`config.mk`:
```
export PLATFORM = asap7
export DESIGN_NAME = bitfusion_feeder
export DESIGN_NICKNAME = d
export VERILOG_FILES = /design/src/rtl/bitfusion_feeder.sv
export SDC_FILE = /design/constraint.sdc
export NUM_CORES = 1
export LEC_CHECK = 0
export ABC_AREA = 0
export BUFFER_PORTS_ARGS = -buffer_cell BUFx2_ASAP7_75t_R
export CORE_MARGIN = 0.5
export CORE_UTILIZATION = 50
export CORNER = BC
export CTS_BUF_LIST = BUFx4_ASAP7_75t_R
export DETAILED_ROUTE_END_ITERATION = 12
export GPL_TIMING_DRIVEN = 0
export PLACE_DENSITY = 0.83
export REMOVE_ABC_BUFFERS = 1
export SYNTH_ARGS = -nofsm -noshare
export SYNTH_HDL_FRONTEND = slang
export SYNTH_SLANG_ARGS = --single-unit
```
`constraint.sdc`:
```
# times in ps, capacitances in fF
create_clock -name clk -period 298 [get_ports clk]
set_input_delay 59.6 -clock clk [delete_from_list [all_inputs] [get_ports clk]]
set_output_delay 59.6 -clock clk [all_outputs]
set_load 0.5 [all_outputs]
```
`src/rtl/bitfusion_feeder.sv`:
```
// Control-side sequencer for the BitFusion array: clears accumulators, drives the
// skewed rd_en wavefront, waits out the drain latency and returns OBUF on a valid/ready port.
//
// state   | meaning
// S_IDLE  | waiting for start; config checked and latched here
// S_CLEAR | one cycle of acc_clear to every row
// S_FEED  | step counter walks 0..F-1 issuing the diagonal wavefront
// S_DRAIN | down-counter covers the array drain latency, OBUF captured at terminal count
// S_OUT   | result held on res_data until res_valid & res_ready
module bitfusion_feeder #(
  parameter int ARRAY_SIZE = 2,
  parameter int DATA_W     = 32,
  parameter int LEN_W      = 8,
  parameter int DRAIN_LAT  = 4
) (
  input  logic                                         clk,
  input  logic                                         RST,
  input  logic                                         start,
  input  logic [LEN_W-1:0]                             len,
  input  logic [2:0]                                   cfg_input_bitwidth,
  input  logic [2:0]                                   cfg_weight_bitwidth,
  input  logic [ARRAY_SIZE-1:0][ARRAY_SIZE-1:0][3:0]   cfg_input_sign,
  input  logic [ARRAY_SIZE-1:0][ARRAY_SIZE-1:0][3:0]   cfg_weight_sign,
  output logic [ARRAY_SIZE-1:0]                        input_rd_en,
  output logic [ARRAY_SIZE-1:0][ARRAY_SIZE-1:0]        weight_rd_en,
  output logic [ARRAY_SIZE-1:0]                        acc_clear,
  output logic [2:0]                                   input_bitwidth,
  output logic [2:0]                                   weight_bitwidth,
  output logic [ARRAY_SIZE-1:0][ARRAY_SIZE-1:0][3:0]   input_sign,
  output logic [ARRAY_SIZE-1:0][ARRAY_SIZE-1:0][3:0]   weight_sign,
  input  logic [ARRAY_SIZE-1:0][DATA_W-1:0]            OBUF,
  output logic                                         res_valid,
  input  logic                                         res_ready,
  output logic [ARRAY_SIZE-1:0][DATA_W-1:0]            res_data,
  output logic                                         busy,
  output logic                                         cfg_err
);

  localparam int N     = ARRAY_SIZE;
  localparam int CNT_W = LEN_W + 1 + $clog2(2 * N);
  localparam int DR_W  = (DRAIN_LAT > 1) ? $clog2(DRAIN_LAT) : 1;
  localparam logic [CNT_W-1:0] SKEW    = CNT_W'(2 * (N - 1));
  localparam logic [DR_W-1:0]  DR_LOAD = DR_W'(DRAIN_LAT - 1);

  typedef enum logic [2:0] {
    S_IDLE,
    S_CLEAR,
    S_FEED,
    S_DRAIN,
    S_OUT
  } state_t;

  state_t            state, state_nxt;
  logic [CNT_W-1:0]  step, step_nxt, step_last;
  logic [DR_W-1:0]   drain_cnt, drain_nxt;
  logic [LEN_W-1:0]  len_q;
  logic              start_ok;
  logic              cfg_ld;
  logic              reject;
  logic              capture;
  logic [N-1:0][N-1:0] wave_nxt;
  logic [N-1:0]        in_nxt;

  function automatic logic code_ok(input logic [2:0] code);
    return (code == 3'b001) || (code == 3'b010) || (code == 3'b100);
  endfunction

  always_comb begin
    start_ok  = code_ok(cfg_input_bitwidth) && code_ok(cfg_weight_bitwidth) && (len != '0);
    state_nxt = state;
    step_nxt  = step;
    drain_nxt = drain_cnt;
    cfg_ld    = 1'b0;
    reject    = 1'b0;
    capture   = 1'b0;
    case (state)
      S_IDLE: begin
        if (start) begin
          if (start_ok) begin
            cfg_ld    = 1'b1;
            state_nxt = S_CLEAR;
          end else begin
            reject = 1'b1;
          end
        end
      end
      S_CLEAR: begin
        state_nxt = S_FEED;
        step_nxt  = '0;
      end
      S_FEED: begin
        if (step == step_last) begin
          state_nxt = S_DRAIN;
          drain_nxt = DR_LOAD;
        end else begin
          step_nxt = step + CNT_W'(1);
        end
      end
      S_DRAIN: begin
        if (drain_cnt == '0) begin
          capture   = 1'b1;
          state_nxt = S_OUT;
        end else begin
          drain_nxt = drain_cnt - DR_W'(1);
        end
      end
      S_OUT: begin
        if (res_ready) state_nxt = S_IDLE;
      end
      default: state_nxt = S_IDLE;
    endcase
  end

  // Enables are registered, so they are decoded from the step value of the coming cycle.
  always_comb begin
    wave_nxt = '0;
    in_nxt   = '0;
    for (int r = 0; r < N; r++) begin
      for (int c = 0; c < N; c++) begin
        wave_nxt[r][c] = (state_nxt == S_FEED) &&
                         (step_nxt >= CNT_W'(r + c)) &&
                         (step_nxt < CNT_W'(r + c) + CNT_W'(len_q));
      end
      in_nxt[r] = wave_nxt[r][0];
    end
  end

  always_ff @(posedge clk or posedge RST) begin
    if (RST) begin
      state     <= S_IDLE;
      step      <= '0;
      drain_cnt <= '0;
    end else begin
      state     <= state_nxt;
      step      <= step_nxt;
      drain_cnt <= drain_nxt;
    end
  end

  always_ff @(posedge clk or posedge RST) begin
    if (RST) begin
      input_rd_en     <= '0;
      weight_rd_en    <= '0;
      acc_clear       <= '0;
      busy            <= 1'b0;
      cfg_err         <= 1'b0;
      res_valid       <= 1'b0;
      res_data        <= '0;
      len_q           <= '0;
      step_last       <= '0;
      input_bitwidth  <= '0;
      weight_bitwidth <= '0;
      input_sign      <= '0;
      weight_sign     <= '0;
    end else begin
      input_rd_en  <= in_nxt;
      weight_rd_en <= wave_nxt;
      acc_clear    <= {N{state_nxt == S_CLEAR}};
      busy         <= (state_nxt != S_IDLE);
      cfg_err      <= reject;
      res_valid    <= (state_nxt == S_OUT);
      if (capture) res_data <= OBUF;
      if (cfg_ld) begin
        len_q           <= len;
        // len is nonzero here, so F-1 cannot underflow
        step_last       <= CNT_W'(len) + SKEW - CNT_W'(1);
        input_bitwidth  <= cfg_input_bitwidth;
        weight_bitwidth <= cfg_weight_bitwidth;
        input_sign      <= cfg_input_sign;
        weight_sign     <= cfg_weight_sign;
      end
    end
  end

endmodule

```
==> summary.md, run 1 <==
| Metric | Value |
|---|---|
| Status | `complete, no violations` |
| WL final | `between 2 and 2.5 mm` |
| Post-DP HPWL | `1.64 mm` |
| Vias | `8353` |
| Synth Cell Area | `112 µm²` |
| Worst Setup Slack, final | `3.58 ps` |
| Cells after Synth | `792` |
| Total die area | `254 µm²` |
| Top-Level Pins | `227` |
| Hold Buf Count CTS | `0` |
| Simple-gate share of the synthesized area | `9.72%` |
| Nets | `1263` |
| Synthesized area per cell | `between 0.1 and 0.15 µm²` |
| First-iteration detailed-routing DRC count | `199` |
| IO Port Bufs | `226` |
| Worst hold path type | `input pin to asynchronous set/reset pin` |
| Final Hold Fails | `0` |
| Worst EP arrival | `roughly 350 ps` |
| Synth top area cells | `DFFASRHQNx1 48%, OA21x2 12%, AO21x1 9.6%, INVx1 5.5%, BUFx2 3.3%` |
| Largest family of logic cells by synthesized area | `compound AO/OA/AOI/OAI gates` |
| Final min period | `294 ps` |
| Clock sink count | `141` |
| Worst-path cell chain | `BUFx3, OR4x1, OR3x2, NOR2x1, AO31x2, AND2x4, INVx5, OR4x1, OR5x1, OA211x2, OA21x2` |
| Reg-to-reg startpoint | `step[3]` |
| Synth-to-layout area growth | `25.8%` |
| Final setup fails | `0` |
| Area of the multi-input gates | `47.7 µm²` |
| Netlist cell types | `43` |
| Worst endpoint required time | `350 ps` |
| H-tree Lvls | `4` |
| Post-synthesis compound-gate area fraction | `28.0%` |
| Slew HR | `52.8%` |
| Clk Latency, worst-skew pair | `56 ps` |
| Post-synthesis adder-cell area fraction | `0.823%` |
| Aggregate global routing overflow | `0` |
| Std cell rows | `55` |
| Max-slew violation count | `0` |
| Share of cells above drive strength 1 | `43.5%` |
| Setup WS pre-CTS | `-134 ps` |
| Maximum VDD drop | `7.45 mV` |
| Starting density of the core | `between 50 and 60%` |
| Ys async rst share | `100%` |
| Synth top area share | `47.9%` |
| PwrDens | `28900 nW/µm²` |
| Total power | `4060 µW` |
| Period utilisation layout | `98.8%` |
| DRC | `0` |
| GPL Wtd Cong | `0.555` |
| Drt wl/cell | `about 1.8 µm` |
| First-pass GRT wire length | `3.62 mm` |
| Max Cap Violations | `0` |
| CTS Buffer Depth | `2` |
| GR Util All Layers | `a little over a tenth` |
| Synth top cells by count | `141 x DFFASRHQNx1, 141 x INVx1, 131 x OA21x2` |
| Antenna diode count | `0` |
| Reg-to-reg slack, setup | `4 ps` |
| Vias per cell | `between 6 and 7` |
| Fillers | `1158` |
| Fin Setup TNS | `0 ps` |
| Die Width | `between 15 and 20 µm` |
| CTS tree | `built` |
| Num CTS Buffers | `17` |
| Clk_skew | `roughly 4.6 ps` |
| Max incr delay on CP | `48 ps` |
| CTS Root Cell | `BUFx4` |
| Pre-Repair DR Iteration Count | `3` |
| Worst-margin pin slew | `151 ps` |
| Slowest CP cell | `DFFASRHQNx1` |
| Top_reg_cell synth | `DFFASRHQNx1` |
| Worst setup EP type | `flop` |
| YS warnings | `1` |
| FF-to-FF End | `weight_rd_en[2]` |
| ANT nets after route | `0` |
| Core Region | `221 µm²` |
| Max Fclk | `3.40 GHz` |
| Crit path kind | `flop to flop` |
| Leading area contributor after synthesis | `DFFASRHQNx1` |
| Critical path launch point type | `flop` |
| Leakage power | `0.0694 µW` |
| Largest net degree at the start of global routing | `70` |
| Most used cell, CP | `OR4x1` |
| Yosys reg bits | `between 100 and 150` |
| Xor/xnor share of the synthesized area | `under 10%` |
| CTS clk-pin slew, worst paths | `21 ps` |
| CP top delay family | `simple AND/OR/NAND/NOR gates` |
| DIE HEIGHT | `between 15 and 20 µm` |
| Register area share after synthesis | `47.9%` |
| Final Cell Area | `140 µm²` |
| Vias in the first global route | `about 7900` |
| Worst Path Buf+Inv | `2` |
| Worst R2R Path Depth | `11` |
| Area after DPL | `~130 µm²` |
| Register area | `between 50 and 60 µm²` |
| Crit path max fanout | `7` |
sequential cells by signal, summed over array words and instances (netlist names):
register	count
busy	1
input_bitwidth	3
weight_sign	16
step_last	9
step	11
res_valid	1
input_sign	16
state	2
drain_cnt	2
len_q	8
cfg_err	1
res_data	64
weight_rd_en	3
acc_clear	1
weight_bitwidth	3
worst max-delay path by stage:
stage / from / endpoint / depth (start not counted)
final: step[3] / weight_rd_en[2] / 11
after global routing: step[3] / weight_rd_en[2] / 11
after CTS: step[1] / weight_rd_en[2] / 9
after detailed placement: len[0] / step_last[2] / 8
after global placement: len[0] / step_last[2] / 8
after floorplan: len[3] / step_last[2] / 7
power by group:
group          leakage (µW)  switching (µW)  internal, µW  total, µW
Clock               0.00218             283           170        454
Combinational        0.0506             939          1280       2220
Sequential           0.0166             176          1210       1390
cells by family (layout without fill, tap and decap cells):
| logic type | count (synthesis) | count (layout) |
|---|---|---|
| simple gates | 114 | 115 |
| flops | 141 | 141 |
| xor+xnor | 26 | 26 |
| other cells | 1 | 141 |
| compound gates | 303 | 303 |
| buf+inv | 200 | 428 |
| fa+ha+maj | 7 | 7 |
layer usage:
metal / track usage (%) / vias up / wire length [µm]
M1: - / 3189 / -
M2: 24.7 / 4394 / 778
M3: 21.8 / 588 / 1110
M4: 3.54 / 182 / 244
M5: 4.22 / 0 / 164
M6: 0 / 0 / 0
M7: 0 / - / 0
per-stage QoR:
| stage | hold WS, ps | cells | utilization, % |
|---|---|---|---|
| 2_1_floorplan | 39.3 | 874 | - |
| 3_3_place_gp | 41.6 | 1210 | 60.2 |
| 3_5_place_dp | 41.8 | 1215 | 61.0 |
| 4_1_cts | 13.3 | 1262 | 63.2 |
| 5_1_grt | 10.0 | 1271 | 63.7 |
| 6_report | 14.1 | 1271 | 63.7 |
cell usage in the layout (no fill, tap or decap), types with 10 or more instances in the layout:
cell type	n
AND3x1	12
AO21x1	122
AOI21x1	10
BUFx2	226
BUFx3	24
BUFx4	18
DFFASRHQNx1	141
INVx1	140
NAND2x1	22
NOR2x1	13
OA21x2	131
OR3x1	15
TIEHIx1	141
XNOR2x2	12
XOR2x2	13
final cells by class:
cell class / count / area share, %
inverters: 142 / 4.49
tie cells: 141 / 4.39
clock inverters: 13 / 1.09
repair buffers: 255 / 14.4
clock buffers: 18 / 1.31
flip-flops and latches: 141 / 38.1
multi-input cells: 451 / 34.0
well taps: 110 / 2.28
timing repair:
item / CTS / global route
pin swaps: 5 / 5
gates cloned: 1 / 0
setup buffers: 15 / 9
resized for setup: 8 / 3
setup endpoints to repair: 97 / 4
Power figures use the tool's default switching activity.
==> run 2: changes to the inputs <==
- PLACE_DENSITY: 0.83 -> 0.8
- clock period: 298 -> 350 ps (I/O delays scaled with it)
==> run 2 against run 1 <==
Effect of this change:
- sequential cell count is the same
- largest cell class unchanged
- clock-buffer cell count grew 1
- wire length shrank 1.3%
- worst setup slack gained 5.0 ps
- register-to-register slack gained 5 ps
==> summary.md, run 2 (same netlist as run 1, synthesis figures left out) <==
| Metric | Value |
|---|---|
| Status | `complete, no violations (unchanged)` |
| Nets | `1239 (was 1263)` |
| Final min period | `341 ps (was 294 ps)` |
| Max Fclk | `2.93 GHz (was 3.40 GHz)` |
| Clock sink count | `141 (unchanged)` |
| Final setup fails | `0 (unchanged)` |
| Aggregate global routing overflow | `0 (unchanged)` |
| Sw Share | `34.8% (was 34.5%)` |
| DIE HEIGHT | `15.9 µm (unchanged)` |
| Largest register by flop count | `res_data (unchanged)` |
| Sequential power share | `34.7% (was 34.2%)` |
| CTS clk-pin slew, worst paths | `24 ps (was 21 ps)` |
| Core Region | `221 µm² (unchanged)` |
| Switch Pwr | `1200 µW (was 1400 µW)` |
| CTS tree | `built (unchanged)` |
| Clk Latency, worst-skew pair | `56 ps (about the same)` |
| Setup WS pre-CTS | `-94.7 ps (was -134 ps)` |
| Worst hold path type | `input pin to flop (was input pin to asynchronous set/reset pin)` |
| Hold path start | `OBUF[4]` |
| Largest regs | `res_data (64), input_sign (16), weight_sign (16) (unchanged)` |
| Synth-to-layout area growth | `24.2% (was 25.8%)` |
| Reg-to-reg slack, setup | `9 ps (was 4 ps)` |
| Share of cells above drive strength 1 | `41.7% (was 43.5%)` |
| IO Port Bufs | `226 (unchanged)` |
| Starting density of the core | `50.6% (unchanged)` |
| Drt wl/cell | `1.81 µm (was 1.80 µm)` |
| Crit path kind | `flop to flop (unchanged)` |
| Num CTS Buffers | `17 (unchanged)` |
| WL final | `2.26 mm (was 2.29 mm)` |
| Worst-margin pin slew | `265 ps (was 151 ps)` |
| Combinational Power Share | `53.2% (was 54.7%)` |
| Worst setup EP type | `flop (unchanged)` |
| Max Cap Violations | `0 (unchanged)` |
| Crit path max fanout | `12 (was 7)` |
| Worst R2R Path Depth | `9 (was 11)` |
| First-iteration detailed-routing DRC count | `211 (was 199)` |
| Vias in the first global route | `7651 (was 7904)` |
| Clk_skew | `4.87 ps (was 4.57 ps)` |
| Clock power frac | `12.1% (was 11.2%)` |
| Post-DP HPWL | `1.64 mm (about the same)` |
| Std cell rows | `55 (unchanged)` |
| Min Hold Slack | `23.8 ps (was 14.1 ps)` |
| Internal | `2240 µW (was 2660 µW)` |
| Area after DPL | `135 µm² (unchanged)` |
| PwrDens | `24800 nW/µm² (was 28900 nW/µm²)` |
| Vias | `8340 (was 8353)` |
| Period utilisation layout | `97.5% (was 98.8%)` |
| Final Hold Fails | `0 (unchanged)` |
| DRC | `0 (unchanged)` |
| First-pass GRT wire length | `3.53 mm (was 3.62 mm)` |
| Total die area | `254 µm² (unchanged)` |
| FF-to-FF End | `weight_rd_en[2] (unchanged)` |
| Maximum VDD drop | `5.99 mV (was 7.45 mV)` |
| CTS Root Cell | `BUFx4 (unchanged)` |
| Final Cell Area | `139 µm² (was 140 µm²)` |
| WHS Endpoint | `res_data[4]` |
| RSZ-0062 raised after global routing | `no` |
| Worst Setup Slack, final | `8.62 ps (was 3.58 ps)` |
| Critical path launch point type | `flop (unchanged)` |
| Most frequent cells in the layout | `226 x BUFx2, 141 x DFFASRHQNx1, 141 x TIEHIx1 (unchanged)` |
| Top-Level Pins | `227 (unchanged)` |
| ANT nets after route | `0 (unchanged)` |
| Antenna diode count | `0 (unchanged)` |
| Commonest non-fill, non-tap cell in the layout | `BUFx2 (unchanged)` |
| Max reg flops | `64 (unchanged)` |
| Fillers | `1154 (was 1158)` |
| Reg-to-reg startpoint | `step[6] (was step[3])` |
| Slew HR | `17.1% (was 52.8%)` |
| Leakage power | `0.0664 µW (was 0.0694 µW)` |
| Largest net degree at the start of global routing | `70 (unchanged)` |
| GR Util All Layers | `10.7% (was 11.0%)` |
| Worst EP arrival | `394 ps (was 347 ps)` |
| Hold depth | `2` |
| CTS Buffer Depth | `2 (unchanged)` |
| Vias per cell | `6.68 (was 6.57)` |
| Max-slew violation count | `0 (unchanged)` |
| GPL Wtd Cong | `0.547 (was 0.555)` |
| Worst endpoint required time | `403 ps (was 350 ps)` |
| Pre-Repair DR Iteration Count | `4 (was 3)` |
| Die Width | `15.9 µm (unchanged)` |
| H-tree Lvls | `4 (unchanged)` |
## run 2: power groups by stage
stage | registers, µW | clock network [µW] | logic (µW)
CTS | 1190 | 419 | 1830
finish | 1190 | 414 | 1830
global route | 1210 | 438 | 1900
detailed placement | 1210 | 0 | 1820
global placement | 1220 | 0 | 1800
floorplan | 1200 | 0 | 1400
## run 2: repair_timing
action | 4_1_cts | 5_1_grt
hold buffers | 0 | 0
endpoints found under the setup margin | 27 | 0
setup buffers | 0 | 0
resized for setup | 1 | 0
## run 2: worst max path at each step
stage	startpoint	to	slack (ps)	cells past startpoint
2_1_floorplan	len[3]	step_last[2]	-130	7
3_3_place_gp	len[0]	step_last[2]	-233	8
3_5_place_dp	len[0]	step_last[2]	-95	8
4_1_cts	step[6]	weight_rd_en[2]	13	9
5_1_grt	state[1]	res_data[8]	2	5
6_report	step[6]	weight_rd_en[2]	9	9
## run 2: metrics by stage
| step | utilization [%] | instances | TNS, ps | power [µW] |
|---|---|---|---|---|
| floorplan | - | 874 | -9865 | 2600 |
| global placement | 60.2 | 1210 | -30877 | 3020 |
| detailed placement | 61.0 | 1215 | -3527 | 3040 |
| CTS | 62.8 | 1248 | 0 | 3440 |
| global route | 62.8 | 1248 | 0 | 3550 |
| finish | 62.8 | 1248 | 0 | 3430 |
## run 2: per-layer routing
layer / track usage (%) / routed length, µm
M7: 0 / 0
M4: 3.63 / 239
M3: 20.9 / 1080
M2: 24.4 / 789
M6: 0 / 0
M5: 3.97 / 152
## run 2: critical path: stages (launching register included)
cell and delay (ps):
DFFASRHQNx1 64, XOR2x1 27, AO211x2 19, OR4x1 49, AND5x1 29, AO21x1 40, OR4x1 31, OR5x1 36
OA211x2 24, OA21x2 13
## run 2: cell type report
cell class                 instances  area, µm²  share of cell area, %
timing repair buffer             231       18.1                   13.1
inverter                         142       6.30                   4.55
tap                              110       3.21                   2.32
sequential                       141       53.5                   38.6
multi-input combinational        451       47.4                   34.3
clock inverter                    13       1.92                   1.39
clock buffer                      19       1.94                   1.40
tie                              141       6.17                   4.45
==> run 3: changes to the inputs <==
- SETUP_SLACK_MARGIN: not set -> 40.0
==> run 3 against run 2 <==
Effect of this change:
- wire length is 1.1% higher
- register-to-register slack better by 34 ps
- non-clock buffer count up 12
- die area is the same
- power is 0.76% higher
- design area up 0.89%
- worst setup slack improved by 34 ps
- first-iteration DRC count fell by 2.4%
- critical endpoint unchanged
- highest routed layer unchanged
==> summary.md, run 3 (same netlist as run 1, synthesis figures left out) <==
| Metric | Value |
|---|---|
| Status | `complete, no violations (unchanged)` |
| Leakage power | `0.0682 µW (was 0.0664 µW)` |
| CTS clk-pin slew, worst paths | `24 ps (about the same)` |
| Setup crit start | `step[7] (was step[6])` |
| Worst Setup Slack, final | `43.1 ps (was 8.62 ps)` |
| Nets | `1251 (was 1239)` |
| Reg-to-reg slack, setup | `43 ps (was 9 ps)` |
| Switch Pwr | `1200 µW (about the same)` |
| Setup WS pre-CTS | `-94.7 ps (unchanged)` |
| GR Util All Layers | `10.7% (about the same)` |
| Max reg flops | `64 (unchanged)` |
| CTS Buffer Depth | `2 (unchanged)` |
| Antenna diode count | `0 (unchanged)` |
| First-iteration detailed-routing DRC count | `206 (was 211)` |
| IO Port Bufs | `226 (unchanged)` |
| Drt wl/cell | `1.82 µm (was 1.81 µm)` |
| Slew HR | `50.3% (was 17.1%)` |
| Synth-to-layout area growth | `25.3% (was 24.2%)` |
| Period utilisation layout | `87.7% (was 97.5%)` |
| PwrDens | `24800 nW/µm² (about the same)` |
| Top-Level Pins | `227 (unchanged)` |
| Total power | `3460 µW (was 3430 µW)` |
| Die Width | `15.9 µm (unchanged)` |
| Max Cap Violations | `0 (unchanged)` |
| Crit path max fanout | `12 (unchanged)` |
| Vias per cell | `6.68 (about the same)` |
| Final Hold Fails | `0 (unchanged)` |
| ANT nets after route | `0 (unchanged)` |
| Aggregate global routing overflow | `0 (unchanged)` |
| Vias | `8416 (was 8340)` |
| Clk Latency, worst-skew pair | `56 ps (about the same)` |
| Worst R2R Path Depth | `9 (unchanged)` |
| Critical path launch point type | `flop (unchanged)` |
| Sequential power share | `34.3% (was 34.7%)` |
| Maximum VDD drop | `6.19 mV (was 5.99 mV)` |
| Clock sink count | `141 (unchanged)` |
| WL final | `2.29 mm (was 2.26 mm)` |
| Max Fclk | `3.26 GHz (was 2.93 GHz)` |
| Min Hold Slack | `24.1 ps (was 23.8 ps)` |
| Worst setup EP type | `flop (unchanged)` |
| Std cell rows | `55 (unchanged)` |
| Starting density of the core | `50.6% (unchanged)` |
| Largest regs | `res_data (64), input_sign (16), weight_sign (16) (unchanged)` |
| GPL Wtd Cong | `0.547 (unchanged)` |
| Final min period | `307 ps (was 341 ps)` |
| Share of cells above drive strength 1 | `42.8% (was 41.7%)` |
| Commonest non-fill, non-tap cell in the layout | `BUFx2 (unchanged)` |
| DRC | `0 (unchanged)` |
| Max-slew violation count | `0 (unchanged)` |
| Worst endpoint required time | `402 ps (was 403 ps)` |
| Worst Setup EP | `weight_rd_en[2] (unchanged)` |
| Worst-margin pin slew | `159 ps (was 265 ps)` |
| Num CTS Buffers | `17 (unchanged)` |
| Crit path kind | `flop to flop (unchanged)` |
| FF-to-FF End | `weight_rd_en[2] (unchanged)` |
| Clock power frac | `12.0% (was 12.1%)` |
| Worst EP arrival | `359 ps (was 394 ps)` |
| Clk_skew | `4.46 ps (was 4.87 ps)` |
| Combinational Power Share | `53.8% (was 53.2%)` |
| First-pass GRT wire length | `3.54 mm (was 3.53 mm)` |
| DIE HEIGHT | `15.9 µm (unchanged)` |
| Core Region | `221 µm² (unchanged)` |
| Pre-Repair DR Iteration Count | `4 (unchanged)` |
| Internal | `2260 µW (was 2240 µW)` |
| Total die area | `254 µm² (unchanged)` |
| Final setup fails | `0 (unchanged)` |
| Largest net degree at the start of global routing | `70 (unchanged)` |
| H-tree Lvls | `4 (unchanged)` |
| Reg-to-reg startpoint | `step[7] (was step[6])` |
| Vias in the first global route | `7680 (was 7651)` |
| Worst hold path type | `input pin to flop (unchanged)` |
| Largest register by flop count | `res_data (unchanged)` |
| Post-DP HPWL | `1.64 mm (unchanged)` |
| CTS Root Cell | `BUFx4 (unchanged)` |
| RSZ-0062 raised after global routing | `no (unchanged)` |
| Hold Buf Count CTS | `0 (unchanged)` |
| CTS tree | `built (unchanged)` |
| Sw Share | `34.7% (was 34.8%)` |
| Most frequent cells in the layout | `226 x BUFx2, 141 x DFFASRHQNx1, 141 x TIEHIx1 (unchanged)` |
## run 3: changes by cell type in the layout (fill, tap and decap cells not counted), sizes merged
cell  previous run  this run
BUF            250       262
## run 3: stage by stage
step / cell area (µm²) / TNS [ps] / instances / util [%]
after floorplan: 113 / -9865 / 874 / -
after detailed placement: 135 / -3527 / 1215 / 61.0
final: 140 / 0 / 1260 / 63.4
after global placement: 133 / -30877 / 1210 / 60.2
after CTS: 139 / 0 / 1253 / 63.0
after global routing: 140 / 0 / 1260 / 63.4
## run 3: how the worst min path moves through the flow
stage,startpoint,endpoint,slack (ps),cells past startpoint
6_report,OBUF[4],res_data[4],24,2
5_1_grt,OBUF[58],res_data[58],21,2
4_1_cts,cfg_input_sign[3],input_sign[3],23,2
3_5_place_dp,step_last[2],step_last[2],41,1
3_3_place_gp,step_last[2],step_last[2],41,1
2_1_floorplan,step_last[2],step_last[2],39,1
## run 3: repair_timing
item	in CTS	in global routing
gates cloned	1	0
pin swaps	2	2
gates resized for setup	6	1
setup buffers	5	7
setup endpoints to repair	61	49
## run 3: routing by layer
layer	vias up	share of wire [%]	global-route usage (%)	wire, µm
M1	3166	-	-	-
M2	4477	35	24.4	793
M3	597	48	21.0	1100
M4	176	11	3.63	243
M5	0	6.7	3.97	153
M6	0	0	0	0
M7	-	0	0	0
## run 3: area by class of cell
cell class / count / area, µm²
Clock inverter: 13 / 1.92
Tap cell: 110 / 3.21
Tie cell: 141 / 6.17
Multi-Input combinational cell: 451 / 47.6
Inverter: 142 / 6.30
Fill cell: 1148 / 80.8
Clock buffer: 19 / 1.94
Sequential cell: 141 / 53.5
Timing Repair Buffer: 243 / 19.2
## run 3: power by group through the flow
| stage | Sequential (µW) | Combinational (µW) | Clock [µW] |
|---|---|---|---|
| floorplan | 1200 | 1400 | 0 |
| global placement | 1220 | 1800 | 0 |
| detailed placement | 1210 | 1820 | 0 |
| CTS | 1190 | 1850 | 419 |
| global route | 1200 | 1940 | 438 |
| finish | 1190 | 1860 | 414 |
## run 3: worst max-delay path: stages (launching register included)
cell and delay (ps):
DFFASRHQNx1 55, XOR2x2 29, OR3x1 20, OR4x2 41, AND5x1 23, AO21x2 31, OR4x1 29, OR5x1 36
OA211x2 24, OA21x2 13
